This run uses the ASAP7 PDK with modified .lib files. The gates' delay, capacitance and power values were changed, so the results differ from those of the original ASAP7. The other PDK files (.lef, .gds, wire RC) are unchanged.

[config.mk]
export PLATFORM = asap7
export DESIGN_NAME = div_sched
export DESIGN_NICKNAME = d
export VERILOG_FILES = /design/src/rtl/div_sched.sv
export SDC_FILE = /design/constraint.sdc
export NUM_CORES = 1
export LEC_CHECK = 0
export ABC_AREA = 0
export BUFFER_PORTS_ARGS = -buffer_cell BUFx2_ASAP7_75t_R
export CAP_MARGIN = 25
export CORE_MARGIN = 1
export CORE_UTILIZATION = 45
export CORNER = TC
export DETAILED_ROUTE_END_ITERATION = 10
export PLACE_DENSITY_LB_ADDON = 0.08
export SLEW_MARGIN = 0
export SYNTH_ARGS = -nofsm -noshare
export SYNTH_HDL_FRONTEND = slang
export SYNTH_SLANG_ARGS = --single-unit
export TC_NLDM_LIB_FILES = /design/modified/asap7sc7p5t_AO_RVT_TT_nldm_211120.lib /design/modified/asap7sc7p5t_INVBUF_RVT_TT_nldm_220122.lib /design/modified/asap7sc7p5t_OA_RVT_TT_nldm_211120.lib /design/modified/asap7sc7p5t_SIMPLE_RVT_TT_nldm_211120.lib /design/modified/asap7sc7p5t_SEQ_RVT_TT_nldm_220123.lib
[constraint.sdc]
# times in ps, capacitances in fF
create_clock -name clk -period 360 [get_ports clk]
set_clock_uncertainty 5 [all_clocks]
set_input_delay 36 -clock clk [delete_from_list [all_inputs] [get_ports clk]]
set_output_delay 36 -clock clk [all_outputs]
set_load 5 [all_outputs]
[src/rtl/div_sched.sv]
// Shares NUM_DIV divider units among NUM_REQ requesters: round-robin job intake,
// lowest-free-unit dispatch, round-robin tagged result return.
module div_sched #(
  parameter int  NUM_REQ = 4,
  parameter int  NUM_DIV = 2,
  parameter int  WIDTH   = 32,
  localparam int IDW     = $clog2(NUM_REQ)
) (
  input  logic                     clk,
  input  logic                     reset,
  input  logic [NUM_REQ-1:0]       req_valid,
  output logic [NUM_REQ-1:0]       req_ready,
  input  logic [NUM_REQ*WIDTH-1:0] req_x,
  input  logic [NUM_REQ*WIDTH-1:0] req_y,
  output logic [NUM_DIV-1:0]       div_start,
  output logic [NUM_DIV*WIDTH-1:0] div_x,
  output logic [NUM_DIV*WIDTH-1:0] div_y,
  input  logic [NUM_DIV-1:0]       div_valid,
  input  logic [NUM_DIV*WIDTH-1:0] div_q,
  input  logic [NUM_DIV*WIDTH-1:0] div_r,
  input  logic [NUM_DIV-1:0]       div_dbz,
  output logic                     rsp_valid,
  input  logic                     rsp_ready,
  output logic [IDW-1:0]           rsp_id,
  output logic [WIDTH-1:0]         rsp_q,
  output logic [WIDTH-1:0]         rsp_r,
  output logic                     rsp_dbz,
  output logic [NUM_DIV-1:0]       units_busy
);
  localparam int UIW = (NUM_DIV > 1) ? $clog2(NUM_DIV) : 1;

  typedef enum logic [1:0] {IDLE, ISSUE, RUN, DONE} unit_state_t;

  logic [WIDTH-1:0]   x_arr   [NUM_REQ];
  logic [WIDTH-1:0]   y_arr   [NUM_REQ];
  logic [IDW-1:0]     tag_arr [NUM_DIV];
  logic [WIDTH-1:0]   q_arr   [NUM_DIV];
  logic [WIDTH-1:0]   r_arr   [NUM_DIV];
  logic [NUM_DIV-1:0] dbz_vec, idle, done, load, pop;

  logic [IDW-1:0]   rr_req, gnt_id, req_cand;
  logic [UIW-1:0]   rr_rsp, free_unit, rsp_unit, rsp_cand;
  logic             gnt_found, rsp_hit, req_fire, rsp_fire;
  logic [WIDTH-1:0] gnt_x, gnt_y;

  for (genvar i = 0; i < NUM_REQ; i++) begin : g_req
    assign x_arr[i] = req_x[i*WIDTH +: WIDTH];
    assign y_arr[i] = req_y[i*WIDTH +: WIDTH];
  end

  // Intake: first valid requester at or after rr_req, only while some unit is idle.
  always_comb begin
    gnt_found = 1'b0;
    gnt_id    = '0;
    req_cand  = '0;
    for (int off = 0; off < NUM_REQ; off++) begin
      req_cand = IDW'((int'(rr_req) + off) % NUM_REQ);
      if (!gnt_found && req_valid[req_cand]) begin
        gnt_found = 1'b1;
        gnt_id    = req_cand;
      end
    end
  end

  always_comb begin
    free_unit = '0;
    for (int k = NUM_DIV - 1; k >= 0; k--) begin
      if (idle[UIW'(k)]) free_unit = UIW'(k);
    end
  end

  assign req_fire  = gnt_found && (|idle);
  assign req_ready = req_fire ? (NUM_REQ'(1) << gnt_id) : '0;
  assign gnt_x     = x_arr[gnt_id];
  assign gnt_y     = y_arr[gnt_id];

  // Return: first DONE unit at or after rr_rsp drives the response fields.
  always_comb begin
    rsp_hit  = 1'b0;
    rsp_unit = '0;
    rsp_cand = '0;
    for (int off = 0; off < NUM_DIV; off++) begin
      rsp_cand = UIW'((int'(rr_rsp) + off) % NUM_DIV);
      if (!rsp_hit && done[rsp_cand]) begin
        rsp_hit  = 1'b1;
        rsp_unit = rsp_cand;
      end
    end
  end

  assign rsp_valid  = rsp_hit;
  assign rsp_fire   = rsp_hit && rsp_ready;
  assign rsp_id     = tag_arr[rsp_unit];
  assign rsp_q      = q_arr[rsp_unit];
  assign rsp_r      = r_arr[rsp_unit];
  assign rsp_dbz    = dbz_vec[rsp_unit];
  assign units_busy = ~idle;

  always_ff @(posedge clk) begin
    if (reset) begin
      rr_req <= '0;
      rr_rsp <= '0;
    end else begin
      if (req_fire) rr_req <= IDW'((int'(gnt_id) + 1) % NUM_REQ);
      if (rsp_fire) rr_rsp <= UIW'((int'(rsp_unit) + 1) % NUM_DIV);
    end
  end

  for (genvar k = 0; k < NUM_DIV; k++) begin : g_unit
    unit_state_t      state, state_nxt;
    logic [IDW-1:0]   tag;
    logic [WIDTH-1:0] op_x, op_y, res_q, res_r;
    logic             res_dbz;

    assign load[k] = req_fire && (free_unit == UIW'(k));
    assign pop[k]  = rsp_fire && (rsp_unit == UIW'(k));

    always_ff @(posedge clk) begin
      if (reset) state <= IDLE;
      else       state <= state_nxt;
    end

    // A zero divisor never reaches the divider; the unit completes immediately.
    always_comb begin
      state_nxt = state;
      case (state)
        IDLE:    if (load[k]) state_nxt = (gnt_y == '0) ? DONE : ISSUE;
        ISSUE:   state_nxt = RUN;
        RUN:     if (div_valid[k]) state_nxt = DONE;
        DONE:    if (pop[k]) state_nxt = IDLE;
        default: state_nxt = IDLE;
      endcase
    end

    always_ff @(posedge clk) begin
      if (reset) begin
        tag     <= '0;
        op_x    <= '0;
        op_y    <= '0;
        res_q   <= '0;
        res_r   <= '0;
        res_dbz <= 1'b0;
      end else if (load[k]) begin
        tag  <= gnt_id;
        op_x <= gnt_x;
        op_y <= gnt_y;
        if (gnt_y == '0) begin
          res_q   <= '0;
          res_r   <= '0;
          res_dbz <= 1'b1;
        end
      end else if (state == RUN && div_valid[k]) begin
        res_q   <= div_q[k*WIDTH +: WIDTH];
        res_r   <= div_r[k*WIDTH +: WIDTH];
        res_dbz <= div_dbz[k];
      end
    end

    assign idle[k]                   = (state == IDLE);
    assign done[k]                   = (state == DONE);
    assign div_start[k]              = (state == ISSUE);
    assign div_x[k*WIDTH +: WIDTH]   = op_x;
    assign div_y[k*WIDTH +: WIDTH]   = op_y;
    assign tag_arr[k]                = tag;
    assign q_arr[k]                  = res_q;
    assign r_arr[k]                  = res_r;
    assign dbz_vec[k]                = res_dbz;
  end

endmodule

[asap7_excerpts/config.mk]
# Some lines of asap7/config.mk
# A value set with ?= is a default, which the design's own settings replace.
export DONT_USE_CELLS          = *x1p*_ASAP7* *xp*_ASAP7*
export DONT_USE_CELLS          += SDF* ICG*
export IO_PLACER_H             ?= M4
export IO_PLACER_V             ?= M5
export PLACE_DENSITY ?= 0.60
export MIN_ROUTING_LAYER       ?= M2
export MIN_CLK_ROUTING_LAYER   ?= M4
export MAX_ROUTING_LAYER       ?= M7
[asap7_excerpts/tech.lef]
# Some lines of asap7/lef/asap7_tech_1x_201209.lef
LAYER M1
  TYPE ROUTING ;
  DIRECTION VERTICAL ;
  PITCH 0.036 ;
  WIDTH 0.018 ;
END M1
LAYER M2
  TYPE ROUTING ;
  DIRECTION HORIZONTAL ;
  WIDTH 0.018 ;
  PITCH 0.045 0.036 ;
END M2
LAYER M3
  TYPE ROUTING ;
  DIRECTION VERTICAL ;
  PITCH 0.036 ;
  WIDTH 0.018 ;
END M3
LAYER M4
  TYPE ROUTING ;
  DIRECTION HORIZONTAL ;
  PITCH 0.048 ;
  WIDTH 0.024 ;
END M4
LAYER M5
  TYPE ROUTING ;
  DIRECTION VERTICAL ;
  PITCH 0.048 ;
  WIDTH 0.024 ;
END M5
LAYER M6
  TYPE ROUTING ;
  DIRECTION HORIZONTAL ;
  PITCH 0.064 ;
  WIDTH 0.032 ;
END M6
LAYER M7
  TYPE ROUTING ;
  DIRECTION VERTICAL ;
  PITCH 0.064 ;
  WIDTH 0.032 ;
  TYPE ROUTING ;
  DIRECTION VERTICAL ;
END M7
# Some lines of asap7/lef/asap7sc7p5t_28_R_1x_220121a.lef
SITE asap7sc7p5t
  CLASS CORE ;
  SIZE 0.054 BY 0.270 ;
END asap7sc7p5t
[asap7_excerpts/setRC.tcl]
# Some lines of asap7/setRC.tcl
# kohm/um and fF/um, for estimates until the routed wires are extracted.
set_layer_rc -layer M2 -resistance 4.62311E-02 -capacitance 1.84542E-01
set_layer_rc -layer M3 -resistance 3.63251E-02 -capacitance 1.53955E-01
set_layer_rc -layer M4 -resistance 2.03083E-02 -capacitance 1.89434E-01
set_layer_rc -layer M5 -resistance 1.93005E-02 -capacitance 1.71593E-01
set_layer_rc -layer M6 -resistance 1.18619E-02 -capacitance 1.76146E-01
set_layer_rc -layer M7 -resistance 1.25311E-02 -capacitance 1.47030E-01
set_wire_rc -signal -resistance 3.23151E-02 -capacitance 1.73323E-01
set_wire_rc -clock -resistance 5.13971E-02 -capacitance 1.44549E-01
[asap7_excerpts/modified/cells.lib]
/* modified .lib (not the original values) */
/* Excerpt of the modified library that the flow read. It holds, for a selection of cell families,
   the type with the most total area after synthesis of the first run. It also covers part of the
   worst setup path after layout of the first run. Some of that path's arcs have their delay table,
   with only the index points near the path's slews and loads. Where several tables fit an arc's
   edges, the slowest sets its delay; tables that set no delay on this path are left out. Further
   tables are examples, with their first few index points only. Units and nominal conditions, the
   same in each file, are given once. Other cells, attributes and tables are omitted. */
/* /design/modified/asap7sc7p5t_AO_RVT_TT_nldm_211120.lib (modified) */
library (asap7sc7p5t_AO_RVT_TT_nldm_211120) {
  delay_model : table_lookup;
  capacitive_load_unit (1,ff);
  leakage_power_unit : "1pW";
  time_unit : "1ps";
  voltage_unit : "1V";
  nom_voltage : 0.7;
  lu_table_template (delay_template_7x7_x1) {
    variable_1 : input_net_transition;
    variable_2 : total_output_net_capacitance;
  }
  cell (AO221x1_ASAP7_75t_R) {
    area : 0.1458;
    pin (Y) {
      direction : output;
      function : "(A1 * A2) + (B1 * B2) + (C)";
      max_capacitance : 46.08;
      timing () {
        related_pin : "C";
        timing_sense : positive_unate;
        timing_type : combinational;
        when : "(A1 * !A2 * B1 * !B2)";
        cell_fall (delay_template_7x7_x1) {
          index_1 ("5, 10");
          index_2 ("1.44, 2.88");
          values ( \
            "36.8689, 43.52", \
            "38.274, 44.9426" \
          );
        }
      }
    }
    pin (A1) {
      direction : input;
      capacitance : 0.372809;
    }
    pin (A2) {
      direction : input;
      capacitance : 0.345709;
    }
    pin (B1) {
      direction : input;
      capacitance : 0.40909;
    }
    pin (B2) {
      direction : input;
      capacitance : 0.383114;
    }
    pin (C) {
      direction : input;
      capacitance : 0.38051;
    }
  }
  cell (AO22x2_ASAP7_75t_R) {
    area : 0.1458;
    pin (Y) {
      direction : output;
      function : "(A1 * A2) + (B1 * B2)";
      max_capacitance : 92.16;
      timing () {
        related_pin : "A1";
        timing_sense : positive_unate;
        timing_type : combinational;
        when : "(A2 * !B1 * B2)";
        cell_fall (delay_template_7x7_x1) {
          index_1 ("10, 20");
          index_2 ("1.44, 2.88");
          values ( \
            "31.3435, 35.2892", \
            "34.3581, 38.31" \
          );
        }
      }
    }
    pin (A1) {
      direction : input;
      capacitance : 0.403053;
    }
    pin (A2) {
      direction : input;
      capacitance : 0.441356;
    }
    pin (B1) {
      direction : input;
      capacitance : 0.431426;
    }
    pin (B2) {
      direction : input;
      capacitance : 0.462064;
    }
  }
  cell (AOI21x1_ASAP7_75t_R) {
    area : 0.11664;
    leakage_power () {
      value : 79.9842;
    }
    pin (Y) {
      direction : output;
      function : "(!A1 * !B) + (!A2 * !B)";
      max_capacitance : 23.04;
    }
    pin (A1) {
      direction : input;
      capacitance : 0.878891;
    }
    pin (A2) {
      direction : input;
      capacitance : 0.760998;
    }
    pin (B) {
      direction : input;
      capacitance : 0.896152;
    }
  }
}
/* /design/modified/asap7sc7p5t_INVBUF_RVT_TT_nldm_220122.lib (modified) */
library (asap7sc7p5t_INVBUF_RVT_TT_nldm_211120) {
  lu_table_template (delay_template_7x7_x1) {
    variable_1 : input_net_transition;
    variable_2 : total_output_net_capacitance;
  }
  power_lut_template (power_template_7x7_x1) {
    variable_1 : input_transition_time;
    variable_2 : total_output_net_capacitance;
  }
  cell (BUFx2_ASAP7_75t_R) {
    area : 0.0729;
    leakage_power () {
      value : 135.062;
    }
    pin (Y) {
      direction : output;
      function : "A";
      max_capacitance : 92.16;
      internal_power () {
        related_pin : "A";
        rise_power (power_template_7x7_x1) {
          index_1 ("5, 10, 20");
          index_2 ("1.44, 2.88");
          values ( \
            "0.140772, 0.147504", \
            "0.13782, 0.143993", \
            "0.131674, 0.135615" \
          );
        }
      }
    }
    pin (A) {
      direction : input;
      capacitance : 0.502222;
    }
  }
  cell (BUFx3_ASAP7_75t_R) {
    area : 0.08748;
    pin (Y) {
      direction : output;
      function : "A";
      max_capacitance : 92.16;
      timing () {
        related_pin : "A";
        timing_sense : positive_unate;
        timing_type : combinational;
        cell_fall (delay_template_7x7_x1) {
          index_1 ("20, 40, 80");
          index_2 ("2.88, 5.76, 11.52");
          values ( \
            "25.9329, 29.9309, 36.8894", \
            "32.6966, 36.8272, 43.9934", \
            "42.0591, 46.4306, 53.842" \
          );
        }
      }
    }
    pin (A) {
      direction : input;
      capacitance : 0.591815;
    }
  }
  cell (BUFx6f_ASAP7_75t_R) {
    area : 0.1458;
    pin (Y) {
      direction : output;
      function : "A";
      max_capacitance : 184.32;
      timing () {
        related_pin : "A";
        timing_sense : positive_unate;
        timing_type : combinational;
        cell_fall (delay_template_7x7_x1) {
          index_1 ("10, 20, 40, 80");
          index_2 ("5.76, 11.52, 23.04, 46.08");
          values ( \
            "21.3317, 25.3629, 32.5549, 46.277", \
            "25.1224, 29.154, 36.3289, 50.0308", \
            "31.6745, 35.8461, 43.0798, 56.7637", \
            "40.7812, 45.1269, 52.548, 66.3228" \
          );
        }
      }
    }
    pin (A) {
      direction : input;
      capacitance : 1.1307;
    }
  }
  cell (INVx1_ASAP7_75t_R) {
    area : 0.04374;
    leakage_power () {
      value : 32.23;
    }
    pin (Y) {
      direction : output;
      function : "!A";
      max_capacitance : 46.08;
      timing () {
        related_pin : "A";
        timing_sense : negative_unate;
        timing_type : combinational;
        cell_rise (delay_template_7x7_x1) {
          index_1 ("5, 10, 20");
          index_2 ("0.72, 1.44");
          values ( \
            "8.01229, 11.4158", \
            "10.0913, 13.4744", \
            "13.4481, 17.7116" \
          );
        }
      }
    }
    pin (A) {
      direction : input;
      capacitance : 0.533138;
    }
  }
}
/* /design/modified/asap7sc7p5t_OA_RVT_TT_nldm_211120.lib (modified) */
library (asap7sc7p5t_OA_RVT_TT_nldm_211120) {
  lu_table_template (delay_template_7x7_x1) {
    variable_1 : input_net_transition;
    variable_2 : total_output_net_capacitance;
  }
  cell (OA211x2_ASAP7_75t_R) {
    area : 0.11664;
    leakage_power () {
      value : 118.834;
    }
    pin (Y) {
      direction : output;
      function : "(A1 * B * C) + (A2 * B * C)";
      max_capacitance : 92.16;
    }
    pin (A1) {
      direction : input;
      capacitance : 0.409997;
    }
    pin (A2) {
      direction : input;
      capacitance : 0.434203;
    }
    pin (B) {
      direction : input;
      capacitance : 0.330802;
    }
    pin (C) {
      direction : input;
      capacitance : 0.339741;
    }
  }
  cell (OA31x2_ASAP7_75t_R) {
    area : 0.2187;
    pin (Y) {
      direction : output;
      function : "(A1 * B1) + (A2 * B1) + (A3 * B1)";
      max_capacitance : 92.16;
      timing () {
        related_pin : "A2";
        timing_sense : positive_unate;
        timing_type : combinational;
        cell_fall (delay_template_7x7_x1) {
          index_1 ("10, 20, 40");
          index_2 ("1.44, 2.88, 5.76");
          values ( \
            "17.0972, 19.5024, 23.4593", \
            "18.7575, 21.1585, 25.1257", \
            "21.6704, 24.0957, 28.1073" \
          );
        }
      }
    }
    pin (A1) {
      direction : input;
      capacitance : 0.740675;
    }
    pin (A2) {
      direction : input;
      capacitance : 0.744506;
    }
    pin (A3) {
      direction : input;
      capacitance : 0.893458;
    }
    pin (B1) {
      direction : input;
      capacitance : 0.421512;
    }
  }
}
/* /design/modified/asap7sc7p5t_SIMPLE_RVT_TT_nldm_211120.lib (modified) */
library (asap7sc7p5t_SIMPLE_RVT_TT_nldm_211120) {
  lu_table_template (delay_template_7x7_x1) {
    variable_1 : input_net_transition;
    variable_2 : total_output_net_capacitance;
  }
  power_lut_template (power_template_7x7_x1) {
    variable_1 : input_transition_time;
    variable_2 : total_output_net_capacitance;
  }
  cell (AND2x2_ASAP7_75t_R) {
    area : 0.08748;
    leakage_power () {
      value : 110.842;
    }
    pin (Y) {
      direction : output;
      function : "(A * B)";
      max_capacitance : 92.16;
      timing () {
        related_pin : "A";
        timing_sense : positive_unate;
        timing_type : combinational;
        cell_rise (delay_template_7x7_x1) {
          index_1 ("5, 10, 20");
          index_2 ("1.44, 2.88, 5.76");
          values ( \
            "14.3238, 16.9651, 21.5541", \
            "15.2166, 17.85, 22.4566", \
            "16.9183, 19.5471, 24.142" \
          );
        }
      }
      internal_power () {
        related_pin : "B";
        rise_power (power_template_7x7_x1) {
          index_1 ("5, 10");
          index_2 ("1.44, 2.88");
          values ( \
            "0.204863, 0.214138", \
            "0.200907, 0.210079" \
          );
        }
      }
    }
    pin (A) {
      direction : input;
      capacitance : 0.550992;
    }
    pin (B) {
      direction : input;
      capacitance : 0.600007;
    }
  }
  cell (NAND2x1_ASAP7_75t_R) {
    area : 0.08748;
    leakage_power () {
      value : 101.271;
    }
    pin (Y) {
      direction : output;
      function : "(!A) + (!B)";
      max_capacitance : 46.08;
      timing () {
        related_pin : "A";
        timing_sense : negative_unate;
        timing_type : combinational;
        cell_rise (delay_template_7x7_x1) {
          index_1 ("5, 10");
          index_2 ("0.72, 1.44");
          values ( \
            "7.57528, 9.73915", \
            "8.82752, 11.0624" \
          );
        }
      }
    }
    pin (A) {
      direction : input;
      capacitance : 1.17832;
    }
    pin (B) {
      direction : input;
      capacitance : 1.17849;
    }
  }
  cell (NOR2x1_ASAP7_75t_R) {
    area : 0.08748;
    leakage_power () {
      value : 88.6278;
    }
    pin (Y) {
      direction : output;
      function : "(!A * !B)";
      max_capacitance : 46.08;
      timing () {
        related_pin : "A";
        timing_sense : negative_unate;
        timing_type : combinational;
        cell_rise (delay_template_7x7_x1) {
          index_1 ("5, 10");
          index_2 ("0.72, 1.44");
          values ( \
            "7.12204, 9.27502", \
            "8.27587, 10.4459" \
          );
        }
      }
    }
    pin (A) {
      direction : input;
      capacitance : 1.08147;
    }
    pin (B) {
      direction : input;
      capacitance : 1.09855;
    }
  }
  cell (OR4x1_ASAP7_75t_R) {
    area : 0.10206;
    leakage_power () {
      value : 50.6313;
    }
    pin (Y) {
      direction : output;
      function : "(A) + (B) + (C) + (D)";
      max_capacitance : 46.08;
    }
    pin (A) {
      direction : input;
      capacitance : 0.459055;
    }
    pin (B) {
      direction : input;
      capacitance : 0.424928;
    }
    pin (C) {
      direction : input;
      capacitance : 0.421788;
    }
    pin (D) {
      direction : input;
      capacitance : 0.436769;
    }
  }
  cell (OR5x1_ASAP7_75t_R) {
    area : 0.11664;
    pin (Y) {
      direction : output;
      function : "(A) + (B) + (C) + (D) + (E)";
      max_capacitance : 46.08;
      timing () {
        related_pin : "E";
        timing_sense : positive_unate;
        timing_type : combinational;
        cell_fall (delay_template_7x7_x1) {
          index_1 ("5, 10, 20");
          index_2 ("0.72, 1.44, 2.88");
          values ( \
            "42.7025, 46.9867, 53.796", \
            "43.7383, 47.9879, 54.8367", \
            "45.5099, 49.7644, 56.6076" \
          );
        }
      }
    }
    pin (A) {
      direction : input;
      capacitance : 0.397829;
    }
    pin (B) {
      direction : input;
      capacitance : 0.361644;
    }
    pin (C) {
      direction : input;
      capacitance : 0.360365;
    }
    pin (D) {
      direction : input;
      capacitance : 0.36085;
    }
    pin (E) {
      direction : input;
      capacitance : 0.389577;
    }
  }
  cell (TIELOx1_ASAP7_75t_R) {
    area : 0.04374;
    leakage_power () {
      value : 1.42381;
    }
    pin (L) {
      direction : output;
      function : "0";
    }
  }
}
/* /design/modified/asap7sc7p5t_SEQ_RVT_TT_nldm_220123.lib (modified) */
library (asap7sc7p5t_SEQ_RVT_TT_nldm_220123) {
  lu_table_template (delay_template_7x7) {
    variable_1 : input_net_transition;
    variable_2 : total_output_net_capacitance;
  }
  power_lut_template (passive_power_template_7x1) {
    variable_1 : input_transition_time;
  }
  cell (DFFHQNx1_ASAP7_75t_R) {
    area : 0.2916;
    leakage_power () {
      value : 167.708;
    }
    pin (QN) {
      direction : output;
      function : "IQN";
      max_capacitance : 46.08;
      timing () {
        related_pin : "CLK";
        timing_sense : non_unate;
        timing_type : rising_edge;
        cell_rise (delay_template_7x7) {
          index_1 ("10, 20");
          index_2 ("1.44, 2.88, 5.76");
          values ( \
            "38.5126, 44.228, 53.8082", \
            "40.8596, 46.5744, 56.1553" \
          );
        }
      }
    }
    pin (CLK) {
      direction : input;
      capacitance : 0.375041;
      internal_power () {
        when : "(!D * !QN)";
        fall_power (passive_power_template_7x1) {
          index_1 ("5, 10, 20");
          values ( \
            "0.504977, 0.501956, 0.496765" \
          );
        }
      }
    }
    pin (D) {
      direction : input;
      capacitance : 0.441469;
    }
    ff (IQN,IQNN) {
      clocked_on : "CLK";
      next_state : "!D";
    }
  }
}
Results with the modified .lib:
# Use of the excerpt's cells after synthesis of the first run
# synth_cells_by_type
cell	n	area_um2
DFFHQNx1	203	59.195
BUFx2	298	21.724
AND2x2	231	20.208
OA211x2	142	16.563
OA31x2	64	13.997
NAND2x1	116	10.148
AOI21x1	74	8.631
NOR2x1	68	5.949
INVx1	99	4.330
AO221x1	22	3.208
BUFx3	14	1.225
OR4x1	6	0.612
OR5x1	3	0.350
BUFx6f	1	0.146
TIELOx1	1	0.044
other types (15)	281	30.151
all cells	1623	196.480

# Slew, load and delay along the final worst setup path of the first run
# Loads are pin plus wire capacitance. Wire resistance can move a delay away from a plain table lookup.
# layout_path_start
kind	register to register
launch_clk_at_ps	105.3
# layout_arcs
cell	pins	edge_in_out	input_wire_delay_ps	input_transition_ps	fanout	load_cap_fF	arc_delay_ps	out_arrival_ps
DFFHQNx1	CLK -> QN	rise -> rise	0.0	15.5	5	3.79	48.4	153.6
OAI21x1	B -> Y	rise -> fall	0.5	33.2	1	0.51	9.4	163.6
AO221x1	C -> Y	fall -> fall	0.0	9.7	3	2.36	42.3	205.9
BUFx3	A -> Y	fall -> fall	0.2	26.6	12	5.01	30.9	237.1
OA211x2	B -> Y	fall -> fall	0.3	18.1	1	0.75	25.5	262.9
AO211x2	B -> Y	fall -> fall	0.1	8.8	2	1.14	26.8	289.8
AO22x2	A1 -> Y	fall -> fall	0.1	10.7	1	0.86	29.9	319.8
OR5x1	E -> Y	fall -> fall	0.1	10.7	1	0.43	42.1	362.0
OR5x1	A -> Y	fall -> fall	0.0	12.9	1	1.37	39.7	401.7
BUFx6f	A -> Y	fall -> fall	0.1	19.9	9	12.57	28.5	430.4
BUFx6f	A -> Y	fall -> fall	2.3	23.2	11	9.90	28.2	460.9
OA31x2	A2 -> Y	fall -> fall	1.8	19.7	1	0.53	17.2	479.9
OA21x2	A1 -> Y	fall -> fall	0.0	6.9	1	0.59	15.2	495.1
# layout_path_end
arrival_time_ps	495.1
required_ps	452.9
setup_slack_ps	-42.3

Results with the modified .lib:
==> metrics.cfg, run 1 <==
[synthesis]
synth_area_leader_cell=DFFHQNx1_ASAP7_75t_R
synth_top_flop_cell=DFFHQNx1_ASAP7_75t_R
netlist_area_um2=196
synthDominantCellAreaShare_pct=30.1
synth_cells=1623
netlist_top_cells_area=DFFHQNx1_ASAP7_75t_R, BUFx2_ASAP7_75t_R, AND2x2_ASAP7_75t_R, OA211x2_ASAP7_75t_R, OA31x2_ASAP7_75t_R
yosys.cell_types.count=30
yosys_register_bits=203
ys_seq_area_share_pct=30.1
async_reset_ff_share_pct=0
yosysWarnings=1
avgSynthCellArea_um2=0.121

[pwr]
finalPower_mw=1.97
internal_power_mw=1.35
power_per_cell_area_nw_per_um2=6730
seq_power_share_pct=33.6
clockPowerShare_pct=23.5
p_leak_nw=270
net-switching-power_uw=629
power.share.combinational_pct=42.9
vdd.ir_drop.worst_uv=2600
switching_share_pct=31.8

[job]
cap_violations=0

[route]
drc=0
dr_total_vias=19200
drt-total-wl_um=6440
average_wire_length_per_cell_after_detail_routing_um=2.22
final_antenna_net_count=0
initialDrtViolationCount=392
detail_route.vias_per_cell=6.63
drt-pass1-iter-count=4

[critical_path]
worst_ep_required_time_ps=453
highest_net_fanout_along_the_worst_path=12
startpoint_type=flop
critPathLaunch=rr_req[1]
worst-setup-path-type=flop to flop
timing.critical_path.arrival_ps=495
critical_path.endpoint_type=flop
critical_path.reg2reg.startpoint=rr_req[1]

[global_route]
grt_busiest_layer=M2
grt_use_m4_pct=6.82
grt_overflow_total=0
global_route_wire_length_before_repair_um=9130
grt_util_m3_pct=26.5
gr-usage-m2_pct=27.7
maximum_number_of_pins_on_one_net_before_global_route_repair=72
total_grt_usage_pct=13.4
first_global_vias=17600

[sta]
clock_period_minus_final_worst_setup_slack_ps=402
timing_worst_slew_pin_value_ps=170
setup_tns_ps=-3166
fmax_mhz=2490
fin_crit_sh_pct=112
timing.final.setup_violations=120
layout_setup_ws_ps=-42.3
setup_repair_after_global_routing_missed_its_margin=true
timing.final.hold_violations=0
max_slew_margin_pct=46.8
finalMaxSlewViolations=0

[floorplanning]
dieArea_um2=524
fp.dieW_um=22.9
fp-row-count=77
design.core.area_um2=433
die_height_um=22.9
initial_core_util_pct=45.3
ioPinCount=599

[cells_and_area]
antenna_cells_inserted=0
layout-drive-gt1-share_pct=71.5
leading_cell_type_in_the_layout_fill_and_taps_excluded=BUFx2_ASAP7_75t_R
final_cell_count_no_fill=2899
syn2layout_area_growth_pct=49.2
layout_common_cells=BUFx2_ASAP7_75t_R, AND2x2_ASAP7_75t_R, DFFHQNx1_ASAP7_75t_R, OA211x2_ASAP7_75t_R, NAND2x1_ASAP7_75t_R
final_net_count=3125

[clock_tree]
worst_setup_hold_path_clk_slew_ps=16
numCtsBuffers=25
cts-root-to-sink-buffers=3
clkSinkCount=203
tritoncts=done
clock_tree.htree_level_count=1
cell_at_the_root_of_the_clock_tree=BUFx4_ASAP7_75t_R
worst_skew_pair.late_latency_ps=105

[placement]
io_buffers=534
detailedPlacementHpwl_um=4320
gp_congestion=0.560
place.detailed.instances=2140

[worst_hold_path]
hold_crit_start=div_q[48]
hold_path_class=primary input to flop

[run_status]
failed_checks=negative setup slack
outcome=complete, but fails checks

## registers in the layout, summed over array words and instances (netlist names)
signal          flops
g_unit.op_x        32
g_unit.res_dbz      2
rr_req              2
g_unit.res_r       64
g_unit.tag          2
g_unit.op_y        32
g_unit.res_q       64
g_unit.state        4
rr_rsp              1
## layer usage
metal / vias up / wire (µm)
M1: 7512 / -
M2: 9936 / 2170
M6: 0 / 0
M3: 1414 / 3080
M4: 371 / 826
M5: 0 / 363
M7: - / 0
## critical path, cell delays in order, from the launching register on
cell,delay [ps]
DFFHQNx1_ASAP7_75t_R,48
OAI21x1_ASAP7_75t_R,9
AO221x1_ASAP7_75t_R,42
BUFx3_ASAP7_75t_R,31
OA211x2_ASAP7_75t_R,26
AO211x2_ASAP7_75t_R,27
AO22x2_ASAP7_75t_R,30
OR5x1_ASAP7_75t_R,42
OR5x1_ASAP7_75t_R,40
BUFx6f_ASAP7_75t_R,29
BUFx6f_ASAP7_75t_R,28
OA31x2_ASAP7_75t_R,17
OA21x2_ASAP7_75t_R,15
## synthesized netlist by cell type (all sizes together), types with 6 or more instances
master,count
AND2,231
AO211,12
OA31,64
INV,100
NAND2,116
BUF,314
AND3,6
AO221,22
OA211,142
OR4,6
AOI21,74
NOR2,68
OAI21,17
DFFHQN,203
OA22,18
OA21,110
AO21,98
## metrics by stage
stage          area [µm²]  utilization, %  hold WS, ps  setup slack [ps]
3_3_place_gp          229            52.8         49.9             -42.6
2_1_floorplan         200               -         28.7             -22.5
3_5_place_dp          229            52.8         49.8             -46.7
5_1_grt               293            67.6       -0.550             -51.0
6_report              293            67.6         6.38             -42.3
4_1_cts               272            62.8        -41.3             -44.4
## worst paths after layout
path                         end  slack [ps]  cells after the start
min          g_unit[1].res_q[16]           6                      5
max          g_unit[0].res_q[25]         -42                     12
min reg2reg    g_unit[0].op_y[2]          50                      2
max reg2reg  g_unit[0].res_q[25]         -42                     12
## area by class of cell
class,count,area (µm²)
fill,2249,140
tap,154,4.49
tie,64,2.80
clock buffer,40,5.88
sequential,203,59.2
timing repair buffer,1329,105
multi-input combinational,1007,111
inverter,100,4.43
clock inverter,2,0.146
## power by group through the flow
stage          clock [mW]  sequential (mW)  combinational (mW)
6_report            0.463            0.664               0.847
5_1_grt             0.490            0.665               0.881
4_1_cts             0.467            0.664               0.760
3_5_place_dp            0            0.683               0.655
3_3_place_gp            0            0.683               0.653
2_1_floorplan           0            0.680               0.512
## cells by family (layout without fill, tap and decap cells)
family | count (synthesis) | after routing | synth area share [%]
flops | 203 | 203 | 30.1
simple gates | 439 | 439 | 19.7
compound gates | 566 | 568 | 36.1
buf+inv | 414 | 1471 | 14.0
other cells | 1 | 64 | 0.0223
## timing repair
action / CTS / global route
setup buffers: 20 / 14
hold endpoints to repair: 197 / 82
gates resized for setup: 62 / 94
endpoints found under the setup margin: 155 / 136
gates cloned: 9 / 9
pin swaps: 2 / 11
hold buffers: 443 / 224
Power figures use the tool's default switching activity.
==> run 2: changes to the inputs <==
--- a/config.mk
+++ b/config.mk
@@ -8,8 +8,10 @@
 export ABC_AREA = 0
 export BUFFER_PORTS_ARGS = -buffer_cell BUFx2_ASAP7_75t_R
 export CAP_MARGIN = 25
-export CORE_MARGIN = 1
-export CORE_UTILIZATION = 45
+export CELL_PAD_IN_SITES_DETAIL_PLACEMENT = 2
+export CELL_PAD_IN_SITES_GLOBAL_PLACEMENT = 2
+export CORE_MARGIN = 1.2
+export CORE_UTILIZATION = 27
 export CORNER = TC
 export DETAILED_ROUTE_END_ITERATION = 10
 export PLACE_DENSITY_LB_ADDON = 0.08
Results with the modified .lib:
==> run 2 against run 1 <==
- largest power group unchanged
- die area is 65% higher
- first-iteration DRC count shrank 30%
- final cell count decreased by 6.2%
- hold slack worse by 0.46 ps
- sequential share of layout area grew 1.1 points
- critical endpoint is now g_unit[0].res_r[12]
- sequential power about the same
- count of clock-buffer cells in the layout is 18 lower
- clock power rose by 9.7%
- the run still ends with negative setup slack unresolved
- non-clock buffer count fell by 257
- critical path depth down 1
- final area shrank 5.3%
==> metrics.cfg, run 2 (synthesis gave the netlist of run 1 again) <==
[clock_tree]
worst_skew_pair.late_latency_ps=88  ; -17 ps
clock_tree.htree_level_count=1  ; unchanged
cell_at_the_root_of_the_clock_tree=BUFx8_ASAP7_75t_R
tritoncts=done
clkSinkCount=203  ; unchanged
worst_setup_hold_path_clk_slew_ps=16  ; about the same
cts-root-to-sink-buffers=3  ; unchanged
numCtsBuffers=15  ; -40%

[sta]
timing_worst_slew_pin_value_ps=112  ; -58.2 ps
fin_crit_sh_pct=112  ; +0.61 points
layout_setup_ws_ps=-44.5  ; -2.19 ps
timing.final.setup_violations=67  ; -44%
max_slew_margin_pct=65.0  ; +18 points
setup_repair_after_global_routing_missed_its_margin=true
finalMaxSlewViolations=0  ; unchanged
timing.final.hold_violations=0  ; unchanged
clock_period_minus_final_worst_setup_slack_ps=404  ; +2.19 ps
fmax_mhz=2470  ; -0.54%

[route]
initialDrtViolationCount=274  ; -30%
drt-total-wl_um=7750  ; +20%
average_wire_length_per_cell_after_detail_routing_um=2.85  ; +28%
wl_m4_um=795  ; -3.8%
detail_route.vias_per_cell=6.53  ; -1.6%
detailroute.wirelength.m3_um=3420  ; +11%
drc=0  ; unchanged
dr_total_vias=17700  ; -7.7%
drt-pass1-iter-count=6  ; +2
final_antenna_net_count=0  ; unchanged
wirelength_m2_um=3000  ; +38%

[pwr]
internal_power_mw=1.34  ; -0.60%
power_per_cell_area_nw_per_um2=7130  ; +5.9%
switching_share_pct=32.5  ; +0.63 points
vdd.ir_drop.worst_uv=3000  ; +15%
clockPowerShare_pct=25.7  ; +2.2 points
net-switching-power_uw=643  ; +2.3%
seq_power_share_pct=33.5  ; about the same
p_leak_nw=247  ; -8.4%
power.share.combinational_pct=40.8  ; -2.1 points

[cells_and_area]
leading_cell_type_in_the_layout_fill_and_taps_excluded=BUFx2_ASAP7_75t_R
postLayoutCellArea_um2=278  ; -5.3%
final_cell_count_no_fill=2718  ; -6.2%
layout_common_cells=BUFx2_ASAP7_75t_R, AND2x2_ASAP7_75t_R, DFFHQNx1_ASAP7_75t_R, OA211x2_ASAP7_75t_R, NAND2x1_ASAP7_75t_R
reg_top3=g_unit.res_q x64, g_unit.res_r x64
syn2layout_area_growth_pct=41.3
antenna_cells_inserted=0  ; unchanged
layout-drive-gt1-share_pct=68.4  ; -3.1 points
final_net_count=2857  ; -8.6%
final_core_utilization_pct=38.6  ; -29 points
fill_cells=4678  ; +110%

[run_status]
failed_checks=negative setup slack
outcome=complete, but fails checks

[critical_path]
critPathLaunch=rr_req[0]
reg2reg_setup_slack_ps=-44  ; -2 ps
critical_path.endpoint_type=flop
critical_path.reg2reg.startpoint=rr_req[0]
timing.critical_path.arrival_ps=481  ; -14 ps
timing.reg2reg.worst_path_depth=11  ; -1
worst_ep_required_time_ps=436  ; -17 ps
end_of_the_worst_register_to_register_path=g_unit[0].res_r[12]
highest_net_fanout_along_the_worst_path=31  ; +19
worst-setup-path-type=flop to flop
startpoint_type=flop

[global_route]
maximum_number_of_pins_on_one_net_before_global_route_repair=49  ; -32%
grt_overflow_total=0  ; unchanged
global_route_wire_length_before_repair_um=11000  ; +20%
first_global_vias=18200  ; +3.5%
total_grt_usage_pct=10.2  ; -3.3 points

[floorplanning]
fp.dieW_um=29.4  ; +28%
fp-row-count=99  ; +29%
ioPinCount=599  ; unchanged
initial_core_util_pct=27.3  ; -18 points
dieArea_um2=863  ; +65%
design.core.area_um2=719  ; +66%
die_height_um=29.4  ; +28%

[worst_hold_path]
holdPathStages=4  ; -1
hold_crit_start=req_y[79]
hold_path_class=primary input to flop
hold_path_end=g_unit[0].op_y[15]

[placement]
detailedPlacementHpwl_um=5640  ; +31%
gp_congestion=0.553  ; -1.3%
io_buffers=534  ; unchanged
place.detailed.instances=2246  ; +5.0%
placed_area_um2=233  ; +1.7%

[job]
cap_violations=0  ; unchanged

[run 2: changes by cell type in the layout (fill, tap and decap cells not counted), moves of 6 or more]
cell,previous run,this run
BUFx2_ASAP7_75t_R,1154,904
BUFx16f_ASAP7_75t_R,1,14
BUFx4_ASAP7_75t_R,6,0
BUFx3_ASAP7_75t_R,115,97
BUFx8_ASAP7_75t_R,28,9
[run 2: per-stage QoR]
step	hold slack (ps)	setup TNS [ps]	setup slack (ps)	power [mW]
after floorplan	28.7	-1159	-22.5	1.19
after global placement	49.7	-4330	-58.1	1.36
after detailed placement	49.9	-4614	-61.6	1.36
after CTS	0.178	-2687	-43.3	1.99
after global routing	0.704	-3483	-55.7	2.05
final	5.91	-2687	-44.5	1.98
[run 2: timing repair]
action	CTS	global route
gates resized for setup	53	89
setup buffers	10	23
endpoints found under the setup margin	157	134
cloned	7	7
hold endpoints to repair	180	0
pin swaps	6	18
hold buffers	403	0
[run 2: final cells by class]
cell class | count | area (µm²) | area share [%]
multi-input combinational | 1006 | 111 | 40.0
timing repair buffer | 1072 | 87.0 | 31.3
sequential | 203 | 59.2 | 21.3
tap | 248 | 7.23 | 2.60
clock buffer | 22 | 5.63 | 2.03
inverter | 100 | 4.43 | 1.60
tie | 64 | 2.80 | 1.01
clock inverter | 3 | 0.306 | 0.110
[run 2: power groups by stage]
| stage | clock network [mW] | registers (mW) | logic [mW] |
|---|---|---|---|
| 2_1_floorplan | 0 | 0.680 | 0.512 |
| 3_3_place_gp | 0 | 0.683 | 0.673 |
| 3_5_place_dp | 0 | 0.683 | 0.676 |
| 4_1_cts | 0.520 | 0.665 | 0.804 |
| 5_1_grt | 0.538 | 0.664 | 0.852 |
| 6_report | 0.508 | 0.663 | 0.809 |
[run 2: worst max path at each step]
stage | endpoint | slack (ps)
final | g_unit[0].res_r[12] | -44
after CTS | g_unit[0].res_q[6] | -43
after floorplan | g_unit[0].res_q[0] | -22
after global placement | g_unit[0].res_r[7] | -58
after global routing | g_unit[0].res_r[13] | -56
after detailed placement | g_unit[0].res_r[7] | -62
[run 2: per-layer routing]
metal	global-route usage, %	part of all wire (%)
M7	0	0
M6	0	0
M5	3.99	6.8
M4	5.04	10
M3	19.4	44
M2	21.6	39
[run 2: critical path, cell delays in order, from the launching register on]
cell                  delay, ps
DFFHQNx1_ASAP7_75t_R         48
AO221x2_ASAP7_75t_R          50
OAI21x1_ASAP7_75t_R          21
BUFx12f_ASAP7_75t_R          29
AO211x2_ASAP7_75t_R          30
AO22x2_ASAP7_75t_R           29
OR5x1_ASAP7_75t_R            42
OR5x1_ASAP7_75t_R            41
BUFx6f_ASAP7_75t_R           29
BUFx12f_ASAP7_75t_R          26
OA31x2_ASAP7_75t_R           18
OA21x2_ASAP7_75t_R           15
==> run 3: changes to the inputs <==
--- a/config.mk
+++ b/config.mk
@@ -15,6 +15,7 @@
 export CORNER = TC
 export DETAILED_ROUTE_END_ITERATION = 10
 export PLACE_DENSITY_LB_ADDON = 0.08
+export SETUP_SLACK_MARGIN = 15.0
 export SLEW_MARGIN = 0
 export SYNTH_ARGS = -nofsm -noshare
 export SYNTH_HDL_FRONTEND = slang
Results with the modified .lib:
==> run 3 against run 2 <==
- the run still ends with negative setup slack unresolved
- register-to-register slack lost 2 ps
- routed wire length grew 2.9%
- count of clock-buffer cells in the layout shrank 2
- power is essentially flat
- via count grew 2.2%
- core utilization grew 1.2 points
- clock power shrank 5.5%
- combinational power grew 3.2%
- global-route usage grew 0.062 points
- critical path type unchanged
- critical endpoint is now g_unit[0].res_r[6]
==> metrics.cfg, run 3 (synthesis gave the netlist of run 1 again) <==
[sta]
whs_ps=6.16  ; +0.252 ps
clock_period_minus_final_worst_setup_slack_ps=407  ; +2.26 ps
fin_crit_sh_pct=113  ; +0.63 points
setup_repair_after_global_routing_missed_its_margin=true
max_slew_margin_pct=51.5  ; -13 points
layout_setup_ws_ps=-46.7  ; -2.26 ps
timing.final.hold_violations=0  ; unchanged
timing.final.setup_violations=70  ; +4.5%
fmax_mhz=2460  ; -0.55%
timing_worst_slew_pin_value_ps=155  ; +43.1 ps
finalMaxSlewViolations=0  ; unchanged

[clock_tree]
cts-root-to-sink-buffers=3  ; unchanged
clock_tree.htree_level_count=1  ; unchanged
numCtsBuffers=15  ; unchanged
tritoncts=done
worst_skew_pair.late_latency_ps=87  ; about the same
worst_setup_hold_path_clk_slew_ps=16  ; about the same
clkSinkCount=203  ; unchanged
cell_at_the_root_of_the_clock_tree=BUFx8_ASAP7_75t_R

[cells_and_area]
leading_cell_type_in_the_layout_fill_and_taps_excluded=BUFx2_ASAP7_75t_R
reg_top3=g_unit.res_q x64, g_unit.res_r x64
antenna_cells_inserted=0  ; unchanged
layout-drive-gt1-share_pct=68.6  ; +0.17 points
layout_common_cells=BUFx2_ASAP7_75t_R, DFFHQNx1_ASAP7_75t_R, AND2x2_ASAP7_75t_R, OA211x2_ASAP7_75t_R, BUFx3_ASAP7_75t_R
syn2layout_area_growth_pct=45.8
final_net_count=2880  ; +0.81%

[floorplanning]
initial_core_util_pct=27.3  ; unchanged
dieArea_um2=863  ; unchanged
die_height_um=29.4  ; unchanged
ioPinCount=599  ; unchanged
fp-row-count=99  ; unchanged
design.core.area_um2=719  ; unchanged
fp.dieW_um=29.4  ; unchanged

[global_route]
maximum_number_of_pins_on_one_net_before_global_route_repair=61  ; +24%
first_global_vias=18300  ; +0.32%
global_route_wire_length_before_repair_um=11100  ; +0.53%
total_grt_usage_pct=10.2  ; +0.062 points
grt_overflow_total=0  ; unchanged

[route]
final_antenna_net_count=0  ; unchanged
detail_route.vias_per_cell=6.62  ; +1.3%
drt-pass1-iter-count=4  ; -2
dr_total_vias=18100  ; +2.2%
drt-total-wl_um=7970  ; +2.9%
initialDrtViolationCount=269  ; -1.8%
average_wire_length_per_cell_after_detail_routing_um=2.91  ; +2.0%
drc=0  ; unchanged

[critical_path]
timing.critical_path.arrival_ps=483  ; +3 ps
timing.critical_path.slowest_stage_cell=AO221x1_ASAP7_75t_R
timing.reg2reg.worst_path_depth=11  ; unchanged
worst_ep_required_time_ps=437  ; about the same
timing.critical_path.cells=AO221x1, OAI21x1, BUFx6f, AO21x1, OA22x2, OR4x1, OR5x1, BUFx6f, BUFx6f, OA31x2, OA21x2
highest_net_fanout_along_the_worst_path=32  ; +3.2%
timing.critical_path.max_delay_family=compound AO/OA/AOI/OAI gates
timing.critical_path.depth=11  ; unchanged
startpoint_type=flop
most_frequent_cp_cell=BUFx6f_ASAP7_75t_R
worst-setup-path-type=flop to flop
crit_buf_inv=3  ; unchanged
critical_path.endpoint_type=flop
slowest_delay_ps=50  ; about the same

[run_status]
outcome=complete, but fails checks
failed_checks=negative setup slack

[job]
cap_violations=0  ; unchanged

[pwr]
finalPower_mw=1.98  ; about the same
p_leak_nw=266  ; +8.0%
power_per_cell_area_nw_per_um2=6910  ; -3.1%
vdd.ir_drop.worst_uv=3470  ; +16%

[placement]
placement.setup.worst_slack_ps=-56.1  ; +5.57 ps
io_buffers=534  ; unchanged
detailedPlacementHpwl_um=5600  ; -0.74%
gp_congestion=0.555  ; +0.31%

[worst_hold_path]
hold_path_class=primary input to flop
holdPathStages=4  ; unchanged

-- run 3: changes by cell type in the layout (fill, tap and decap cells not counted), moves of 2 or more --
cell / previous run / this run
AND2x4_ASAP7_75t_R: 16 / 66
AND2x2_ASAP7_75t_R: 215 / 166
BUFx2_ASAP7_75t_R: 904 / 879
BUFx3_ASAP7_75t_R: 97 / 119
BUFx12f_ASAP7_75t_R: 15 / 35
BUFx6f_ASAP7_75t_R: 47 / 57
BUFx4f_ASAP7_75t_R: 5 / 0
BUFx4_ASAP7_75t_R: 0 / 3
BUFx8_ASAP7_75t_R: 9 / 6
INVx3_ASAP7_75t_R: 0 / 2
-- run 3: metrics by stage --
| step | std cells | area [µm²] | utilization [%] | setup TNS, ps |
|---|---|---|---|---|
| after global placement | 2243 | 233 | 32.4 | -3603 |
| after CTS | 2708 | 274 | 38.2 | -3094 |
| after floorplan | 1686 | 200 | - | -1159 |
| after global routing | 2741 | 286 | 39.9 | -3790 |
| final | 2741 | 286 | 39.9 | -2808 |
| after detailed placement | 2243 | 233 | 32.4 | -4081 |
-- run 3: final cells by class --
cell class | instances | area [µm²]
inverter | 100 | 4.43
fill | 4636 | 432
tie | 64 | 2.80
sequential | 203 | 59.2
multi-input combinational | 1007 | 114
clock buffer | 20 | 5.12
timing repair buffer | 1094 | 93.0
clock inverter | 5 | 0.642
tap | 248 | 7.23
-- run 3: final timing paths --
check	from	endpoint	slack [ps]
setup / recovery	rr_req[0]	g_unit[0].res_r[6]	-47
hold / removal	req_y[79]	g_unit[0].op_y[15]	6
setup reg to reg	rr_req[0]	g_unit[0].res_r[6]	-47
hold reg to reg	g_unit[0].op_y[23]	g_unit[0].op_y[23]	50
-- run 3: report_power, final --
group          internal, mW  switching, mW  total [mW]
sequential            0.646         0.0181       0.664
combinational         0.438          0.397       0.835
clock                 0.247          0.234       0.480
-- run 3: worst min-delay path, delay by kind of cell --
family | cells | cell delay (ps)
AND/OR/NAND/NOR | 1 | 15
buffers and inverters | 1 | 16
AO/OA/AOI/OAI | 2 | 41
-- run 3: timing repair --
action,CTS,global route
hold buffers,409,3
endpoints found under the hold margin,181,3
pin swaps,8,20
setup buffers,24,14
endpoints found under the setup margin,157,163
gates cloned,7,17
gates resized for setup,62,204
-- run 3: routing by layer --
| metal | vias up | GRT usage, % | wire length, µm |
|---|---|---|---|
| M7 | - | 0 | 0 |
| M6 | 0 | 0 | 0 |
| M5 | 4 | 4.09 | 532 |
| M4 | 377 | 4.45 | 736 |
| M3 | 985 | 19.0 | 3510 |
| M2 | 9756 | 22.8 | 3200 |
| M1 | 7014 | - | - |
